### src/rtl/cc_unit.sv
// cc_unit: Y86-64 condition-code register and jXX/cmovXX condition evaluator.
// Flags are captured from the ALU result/overflow on an accepted set_cc and
// the condition output is always computed from the stored flags, so a branch
// in execute sees the flags of the older OPq, not the one writing this cycle.
module cc_unit (
  input  logic        clk,
  input  logic        rst,
  input  logic        set_cc,
  input  logic        exc_block,
  input  logic [63:0] alu_result,
  input  logic        alu_ovf,
  input  logic [3:0]  ifun,
  output logic [2:0]  cc_out,
  output logic        cnd,
  output logic        cc_upd
);

  typedef enum logic {HOLD, UPDATE} wr_state_e;

  // Condition function codes
  localparam logic [3:0] C_ALW = 4'd0;
  localparam logic [3:0] C_LE  = 4'd1;
  localparam logic [3:0] C_L   = 4'd2;
  localparam logic [3:0] C_E   = 4'd3;
  localparam logic [3:0] C_NE  = 4'd4;
  localparam logic [3:0] C_GE  = 4'd5;
  localparam logic [3:0] C_G   = 4'd6;

  wr_state_e  state_q;
  logic [2:0] cc_q, cc_d;   // {ZF, SF, OF}
  logic       we;
  logic       zf, sf, of, lt;

  // An exception/halt in flight must never let a younger OPq touch the flags.
  assign we   = set_cc & ~exc_block;
  assign cc_d = {(alu_result == 64'h0), alu_result[63], alu_ovf};

  // Flag register plus the HOLD/UPDATE write state that drives cc_upd.
  always_ff @(posedge clk or posedge rst) begin
    if (rst) begin
      cc_q    <= 3'b100;
      state_q <= HOLD;
    end else begin
      state_q <= we ? UPDATE : HOLD;
      if (we) cc_q <= cc_d;
    end
  end

  assign cc_out = cc_q;
  assign cc_upd = (state_q == UPDATE);

  assign zf = cc_q[2];
  assign sf = cc_q[1];
  assign of = cc_q[0];
  assign lt = sf ^ of;

  // Condition evaluation strictly from the stored flags; codes 7-15 give 0.
  always_comb begin
    cnd = 1'b0;
    case (ifun)
      C_ALW:   cnd = 1'b1;
      C_LE:    cnd = lt | zf;
      C_L:     cnd = lt;
      C_E:     cnd = zf;
      C_NE:    cnd = ~zf;
      C_GE:    cnd = ~lt;
      C_G:     cnd = ~lt & ~zf;
      default: cnd = 1'b0;
    endcase
  end

endmodule
### config.mk
export PLATFORM = ihp-sg13g2
export DESIGN_NAME = cc_unit
export DESIGN_NICKNAME = d
export VERILOG_FILES = /design/src/rtl/cc_unit.sv
export SDC_FILE = /design/constraint.sdc
export NUM_CORES = 1
export LEC_CHECK = 0
export BUFFER_PORTS_ARGS = -buffer_cell sg13g2_buf_2
export CAP_MARGIN = 20
export CORE_AREA = 18 18 81 84
export DETAILED_ROUTE_END_ITERATION = 10
export DIE_AREA = 0 0 99 102
export GPL_TIMING_DRIVEN = 0
export PLACE_DENSITY = 0.64
export SYNTH_ARGS = -nofsm -noshare
export SYNTH_HDL_FRONTEND = slang
export SYNTH_SLANG_ARGS = --single-unit
### constraint.sdc
create_clock -name clk -period 1 [get_ports clk]
set_input_delay 0.1 -clock clk [delete_from_list [all_inputs] [get_ports clk]]
set_output_delay 0.1 -clock clk [all_outputs]
set_load 0.02 [all_outputs]
* Yosys cells after proc, flatten, opt, wreduce, memory -nomap -nowiden *
Cells that the tools add are included.

cells by class
  $add $sub $neg = 0
  multipliers = 0
  divide/modulo/power cells = 0
  $lt $le $gt $ge = 0
  eq/ne operators = 6
  shift-type cells = 0
  multiplexer cells = 2
  bitwise logic cells = 7
  reductions and logical operators = 2

operators by type and width
  operator                                        count
  logical NOT 64 bit                              1
  == test 4 x 3 -> 1 bit (second input constant)  3
  == test 4 x 2 -> 1 bit (second input constant)  2
  case mux 1 bit (7 select lines)                 1
  == test 4 x 1 -> 1 bit (second input constant)  1
  logical NOT 4 bit                               1
  inverter 1 bit                                  3
  AND 1 bit                                       2
  2-to-1 mux 1 bit                                1
  bitwise OR 1 bit                                1
  XOR 1 bit                                       1

word-level totals
  bits in registers = 4
  latch bits = 0
  memory bits (writable) = 0
  memory bits (read-only) = 0
  bits of input ports = 73
  output and inout bits = 5
  word-level logic and storage cells = 19
  memories = 0

* Longest topological paths before layout *
Gate-level depths: netlist of run 1.

  word-level depth = 4
  mapped depth = 4
  depth with buffers taken out = 4

* Worst setup path after synthesis of run 1 *
Ideal clock, no wire load.

  kind = reg2out
  start point = register cc_q[0] (netlist: cc_out[0])
  end point = output port cnd
  arrival = 0.755 ns
  slack = 0.145 ns
  stages on the path, launching flop included = 5
  buffers on the path = 0
  cell sequence = dfrbpq_1 xnor2_1 mux2_1 a22oi_1 a21oi_1

between the ends
  cells in the longest elaborated chain, start to end = 4
  elaborated cells on any way between the ends = 5
  those cells by class = mux (1); bitwise (4)

RTL lines
  item                                 line    source
  start, declared                      30      logic [2:0] cc_q, cc_d;
  start signal, assigned               41      cc_q <= 3'b100;
  start signal, assigned               45      if (we) cc_q <= cc_d;
  XOR 1 bit (*)                        55      assign lt = sf ^ of;
  inverter 1 bit                       66, 67
  AND 1 bit                            67      C_G: cnd = ~lt & ~zf;
  case mux 1 bit (7 select lines) (*)  60      case (ifun)
  end, declared                        14      output logic cnd,

Mark *: on every way between the ends. The rest lies on a longest branch, timed or not.

* Final worst setup path of run 1 *
Ends and elaborated chain as after synthesis.

==> impl_metrics.ini, run 1 <==
[finish]
stdcell_area_mm2 = 0.00140
drive_gt1_frac = 0.698
area_delta_synth_final_pct = 110
fin_nets = 201
n_antenna_cell = 0

[timing]
worst_hold_slack_ns = 0.107
fmax_ghz = 1.02
finClkSkew_ns = 0
max-slew-margin-rel = 0.934
fin_crit_ns = 0.978
worst_pin_slew_ns = 0.166
tns_ns = 0
final-hold-violation-count = 0
rsz0062_at_grt = yes
finalMaxSlewViolations = 0
drv_fanout = 0
setup_viol = 0
fin_crit_sh = 0.978
fin_ws_ns = 0.0216

[yosys]
synth_top_cells_by_count = 14 x nor4_1, 4 x dfrbpq_1
yosysUniqueCellTypes = 18
netlist_area_um2 = 668
netlist_top_cells_area = dfrbpq_1 29%, nor4_1 23%, nor4_2 9.8%
syn_inst = 45
yosysWarningCount = 1
yosysMostFrequentCell = nor4_1
ys_ff_latch = 4
yosysSeqAreaShare = 0.293
synth-main-ff-cell = dfrbpq_1
avgSynthCellArea_um2 = 14.8
syn_nets = 118
synth_top_area_cell = dfrbpq_1
synth_top_area_share = 0.293

[cts]
clkTransAtPathRegs_ns = 0.03
cts_root_buf = buf_2
cts_sinks = 4
tritoncts = built
ctsHtreeMaxLevel = 1
cts_buffers = 3
clockBufferDepth = 2
clk_latency_ns = 0.14

[die]
io_pins = 78
rows = 17
core_area_mm2 = 0.00401
fp.dieW_um = 99
die_h_um = 102
initial_core_util = 0.167
nWellTaps = 0
dieArea_mm2 = 0.0101

[worst_setup_path]
cp.required_ns = 0.90
reg2reg_slack_ns = 0.50
cp-start-kind = flop
cp.arrival_ns = 0.88
crit_fanout = 3
crit_type = flop to primary output
worstSetupEndpointType = primary output

[placed_design]
gp_congestion = 0.606
placed_cell_area_mm2 = 0.00137
hpwlAfterDp_mm = 3.11
port_buffers = 77
pre_cts_ws_ns = 0.0814

[global_route]
grt_max_degree = 6
grt_use_total = 0.0458
antenna_found_initial = 0
grt_first_pass_wirelength_mm = 4.80
grt_pass1_vias = 690
grt_remaining_overflow = 0

[detailed_routing]
vias_per_cell = 4.83
drt-wirelength-per-cell_um = 27.1
drc = 0
first_pass_iters = 4
first_iter_violations = 44
ant_nets = 0
vias = 609
wirelength_mm = 3.41

[job]
max_cap_viol_count = 0

[power_and_ir_drop]
total_power_uw = 505
ir_drop_v = 0.00280
power_density_mw_per_mm2 = 360
leakagePower_uw = 0.169

[hold_path]
hold_path_class = primary input to flop

[outcome]
status = finished, final reports clean
[cells by family (layout without fill, tap and decap cells)]
| group | count (synthesis) | in the layout | synth area share |
|---|---|---|---|
| and+or+nand+nor | 30 | 30 | 0.508 |
| AOI/OAI and AO/OA | 4 | 4 | 0.0652 |
| DFF | 4 | 4 | 0.293 |
| muxes | 3 | 3 | 0.0870 |
| buffers and inverters | 3 | 84 | 0.0245 |
| xor gates and xnor gates | 1 | 1 | 0.0217 |
[timing repair]
item | CTS | global route
setup buffers | 0 | 1
gates resized for setup | 2 | 0
pin swaps | 1 | 2
hold buffers | 0 | 0
endpoints found under the setup margin | 1 | 1
[sequential cells by signal, indices dropped and copies added, names as in the netlist]
name / flops
cc_out: 3
cc_upd: 1
[worst max-delay path, stage by stage, from the launching register on]
cell and delay (ns):
dfrbpq_2 0.19, xnor2_1 0.11, mux2_1 0.18, a22oi_1 0.07, a21oi_1 0.07, buf_2 0.11
[power breakdown]
group / switching [uW] / internal (uW)
logic: 59.7 / 112
clock network: 40.5 / 58.5
registers: 6.53 / 228
total: 107 / 398
[metrics by stage]
| stage | utilization | std cells |
|---|---|---|
| final | 0.350 | 126 |
| after global routing | 0.350 | 126 |
| after CTS | 0.348 | 125 |
| after detailed placement | 0.341 | 122 |
| after global placement | 0.341 | 122 |
| after floorplan | - | 45 |
[layout make-up]
type / count / area (um2)
clock buffers: 3 / 27.2
fillers: 282 / 2610
inverters: 3 / 16.3
multi-input cells: 38 / 455
flip-flops and latches: 4 / 200
repair buffers: 78 / 706
[per-layer routing]
layer   GRT usage  vias to the layer above  routed length (um)
Metal2     0.0921                      256                1430
Metal1          -                      349                   -
Metal4          0                        0                   9
Metal5          0                        -                   0
Metal3     0.0903                        4                1980
[path summary, 6_finish.rpt]
check	startpoint	to	cells past startpoint
setup / recovery	cc_out[0]	cnd	5
hold / removal	exc_block	cc_upd	2
setup reg to reg	cc_out[0]	cc_out[0]	2
hold reg to reg	cc_out[2]	cc_out[2]	2
max in group asynchronous	rst	cc_out[1]	2
min in group asynchronous	rst	cc_out[2]	2
[layout by cell type, fill, tap and decap left out]
cell / n
buf_1: 1
nor4_2: 3
and3_1: 1
dfrbpq_1: 2
inv_1: 3
nor2b_2: 1
a22oi_1: 1
buf_2: 80
nor2_1: 3
a221oi_1: 1
mux2_1: 1
and2_1: 1
nand2_1: 2
nor2b_1: 1
mux2_2: 2
xnor2_1: 1
or2_1: 1
a21oi_1: 2
nand4_1: 3
dfrbpq_2: 2
nor4_1: 14
(Power assumes the default switching activity.)
==> run 2: changes to the inputs <==
Settings changed: CELL_PAD_IN_SITES_DETAIL_PLACEMENT from default to 1, CELL_PAD_IN_SITES_GLOBAL_PLACEMENT from default to 2, CORE_AREA 18 18 81 84 to default, CORE_UTILIZATION from default to 12, DIE_AREA 0 0 99 102 to default, PLACE_DENSITY 0.64 to 0.91.
Clock period 1 ns to 1.1 ns, I/O delays scaled along.
==> run 2 against run 1 <==
Compared with the run above:
- die area grew 19%
- core utilization shrank 8.4 points
- via count grew 3.4%
- hold slack is essentially flat
- total power shrank 0.12%
==> impl_metrics.ini, run 2 (synthesized netlist as in run 1, its figures left out) <==
[outcome]
status = finished, final reports clean

[global_route]
grt_max_degree = 6
grt_pass1_vias = 742
antenna_found_initial = 0
grt_use_total = 0.0432
grt_first_pass_wirelength_mm = 5.41
grt_remaining_overflow = 0

[timing]
finClkSkew_ns = 0
fin_crit_ns = 1.02
setup_viol = 0
final-hold-violation-count = 0
worst_pin_slew_ns = 0.173
fin_ws_ns = 0.0817
fin_crit_sh = 0.926
max-slew-margin-rel = 0.931
rsz0062_at_grt = no
finalMaxSlewViolations = 0
drv_fanout = 0
tns_ns = 0
fmax_ghz = 0.982

[job]
max_cap_viol_count = 0

[finish]
final_cell_mix = 77 x buf_2, 14 x nor4_1
fin_nets = 200
largest_reg_flops = 3
final_common_cell = buf_2
n_antenna_cell = 0
area_delta_synth_final_pct = 112
drive_gt1_frac = 0.704

[detailed_routing]
wirelength_mm = 3.73
vias_per_cell = 5.04
vias = 630
drt-wirelength-per-cell_um = 29.9
ant_nets = 0
metal2Wirelength_mm = 1.92
drc = 0
wl_metal4_um = 14
first_pass_iters = 4
route.metal3.wl_mm = 1.75
first_iter_violations = 23

[worst_setup_path]
path_cells = xnor2_1 -> mux2_1 -> a22oi_1 -> a21oi_1 -> buf_2
cp.required_ns = 0.99
crit_type = flop to primary output
crit_fanout = 3
cpPeakStageDelay_ns = 0.19
slowest_stage = dfrbpq_2
worstSetupEndpointType = primary output
cp-start-kind = flop
cp.arrival_ns = 0.91

[cts]
ctsHtreeMaxLevel = 1
cts_resized = 0
cts-hold-fix-buffers = 0
clkTransAtPathRegs_ns = 0.03
clk_latency_ns = 0.15
cts_buffers = 3
tritoncts = built
clockBufferDepth = 2
post-cts-setup-buffers = 0
cts_sinks = 4
cts_root_buf = buf_4

[die]
io_pins = 78
core_area_mm2 = 0.00531
rows = 19
die_h_um = 110
nWellTaps = 0
dieArea_mm2 = 0.0120
initial_core_util = 0.126
fp.dieW_um = 110

[power_and_ir_drop]
clkPwrFrac = 0.266
sw_frac_of_total = 0.194
power_switching_uw = 97.7
leakagePower_uw = 0.237
power_density_mw_per_mm2 = 357
internal_power_uw = 407
ir_drop_v = 0.00317
power_frac_comb = 0.310
pwr-share-seq = 0.423

[placed_design]
gp_congestion = 0.600
port_buffers = 77
hpwlAfterDp_mm = 3.50
pre_cts_ws_ns = 0.175

[hold_path]
hold_path_class = primary input to flop
[run 2: changes by cell type in the layout (fill, tap and decap cells not counted), sizes merged]
cell  delta
buf      -1
[run 2: metal layers]
layer,GRT usage,share of wire
Metal2,0.0999,0.51
Metal3,0.0758,0.47
Metal4,0,0.0037
Metal5,0,0.014
[run 2: final cells by class]
class | instances | area, um2
clock buffers | 3 | 43.5
fillers | 426 | 3900
inverters | 3 | 16.3
multi-input cells | 38 | 455
flip-flops and latches | 4 | 200
repair buffers | 77 | 699
[run 2: power groups by stage]
stage | clock, uW | sequential, uW | combinational (uW)
after global placement | 0 | 212 | 150
after global routing | 151 | 215 | 169
final | 134 | 214 | 157
after floorplan | 0 | 218 | 41.9
after CTS | 137 | 211 | 157
after detailed placement | 0 | 213 | 157
[run 2: worst paths after layout]
kind	slack [ns]	endpoint	from	depth (start not counted)
hold reg to reg	0.35	cc_out[1]	cc_out[1]	1
setup / recovery	0.08	cnd	cc_out[1]	5
min in group asynchronous	0.23	cc_out[1]	rst	2
hold / removal	0.11	cc_upd	exc_block	2
setup reg to reg	0.62	cc_out[2]	cc_out[2]	2
max in group asynchronous	0.85	cc_upd	rst	2
[run 2: worst max-delay path, delay by kind of cell (launching register included)]
family | cells | cell delay (ns)
xor+xnor | 1 | 0.12
flops | 1 | 0.19
compound gates | 2 | 0.16
mux | 1 | 0.18
buf+inv | 1 | 0.10
[run 2: through the flow]
| step | area, um2 | total power (uW) | hold slack (ns) | utilization | std cells |
|---|---|---|---|---|---|
| 2_1_floorplan | 668 | 260 | 0.185 | - | 45 |
| 3_3_place_gp | 1370 | 362 | 0.260 | 0.257 | 122 |
| 3_5_place_dp | 1370 | 369 | 0.266 | 0.257 | 122 |
| 4_1_cts | 1410 | 506 | 0.106 | 0.266 | 125 |
| 5_1_grt | 1410 | 536 | 0.113 | 0.266 | 125 |
| 6_report | 1410 | 505 | 0.107 | 0.266 | 125 |
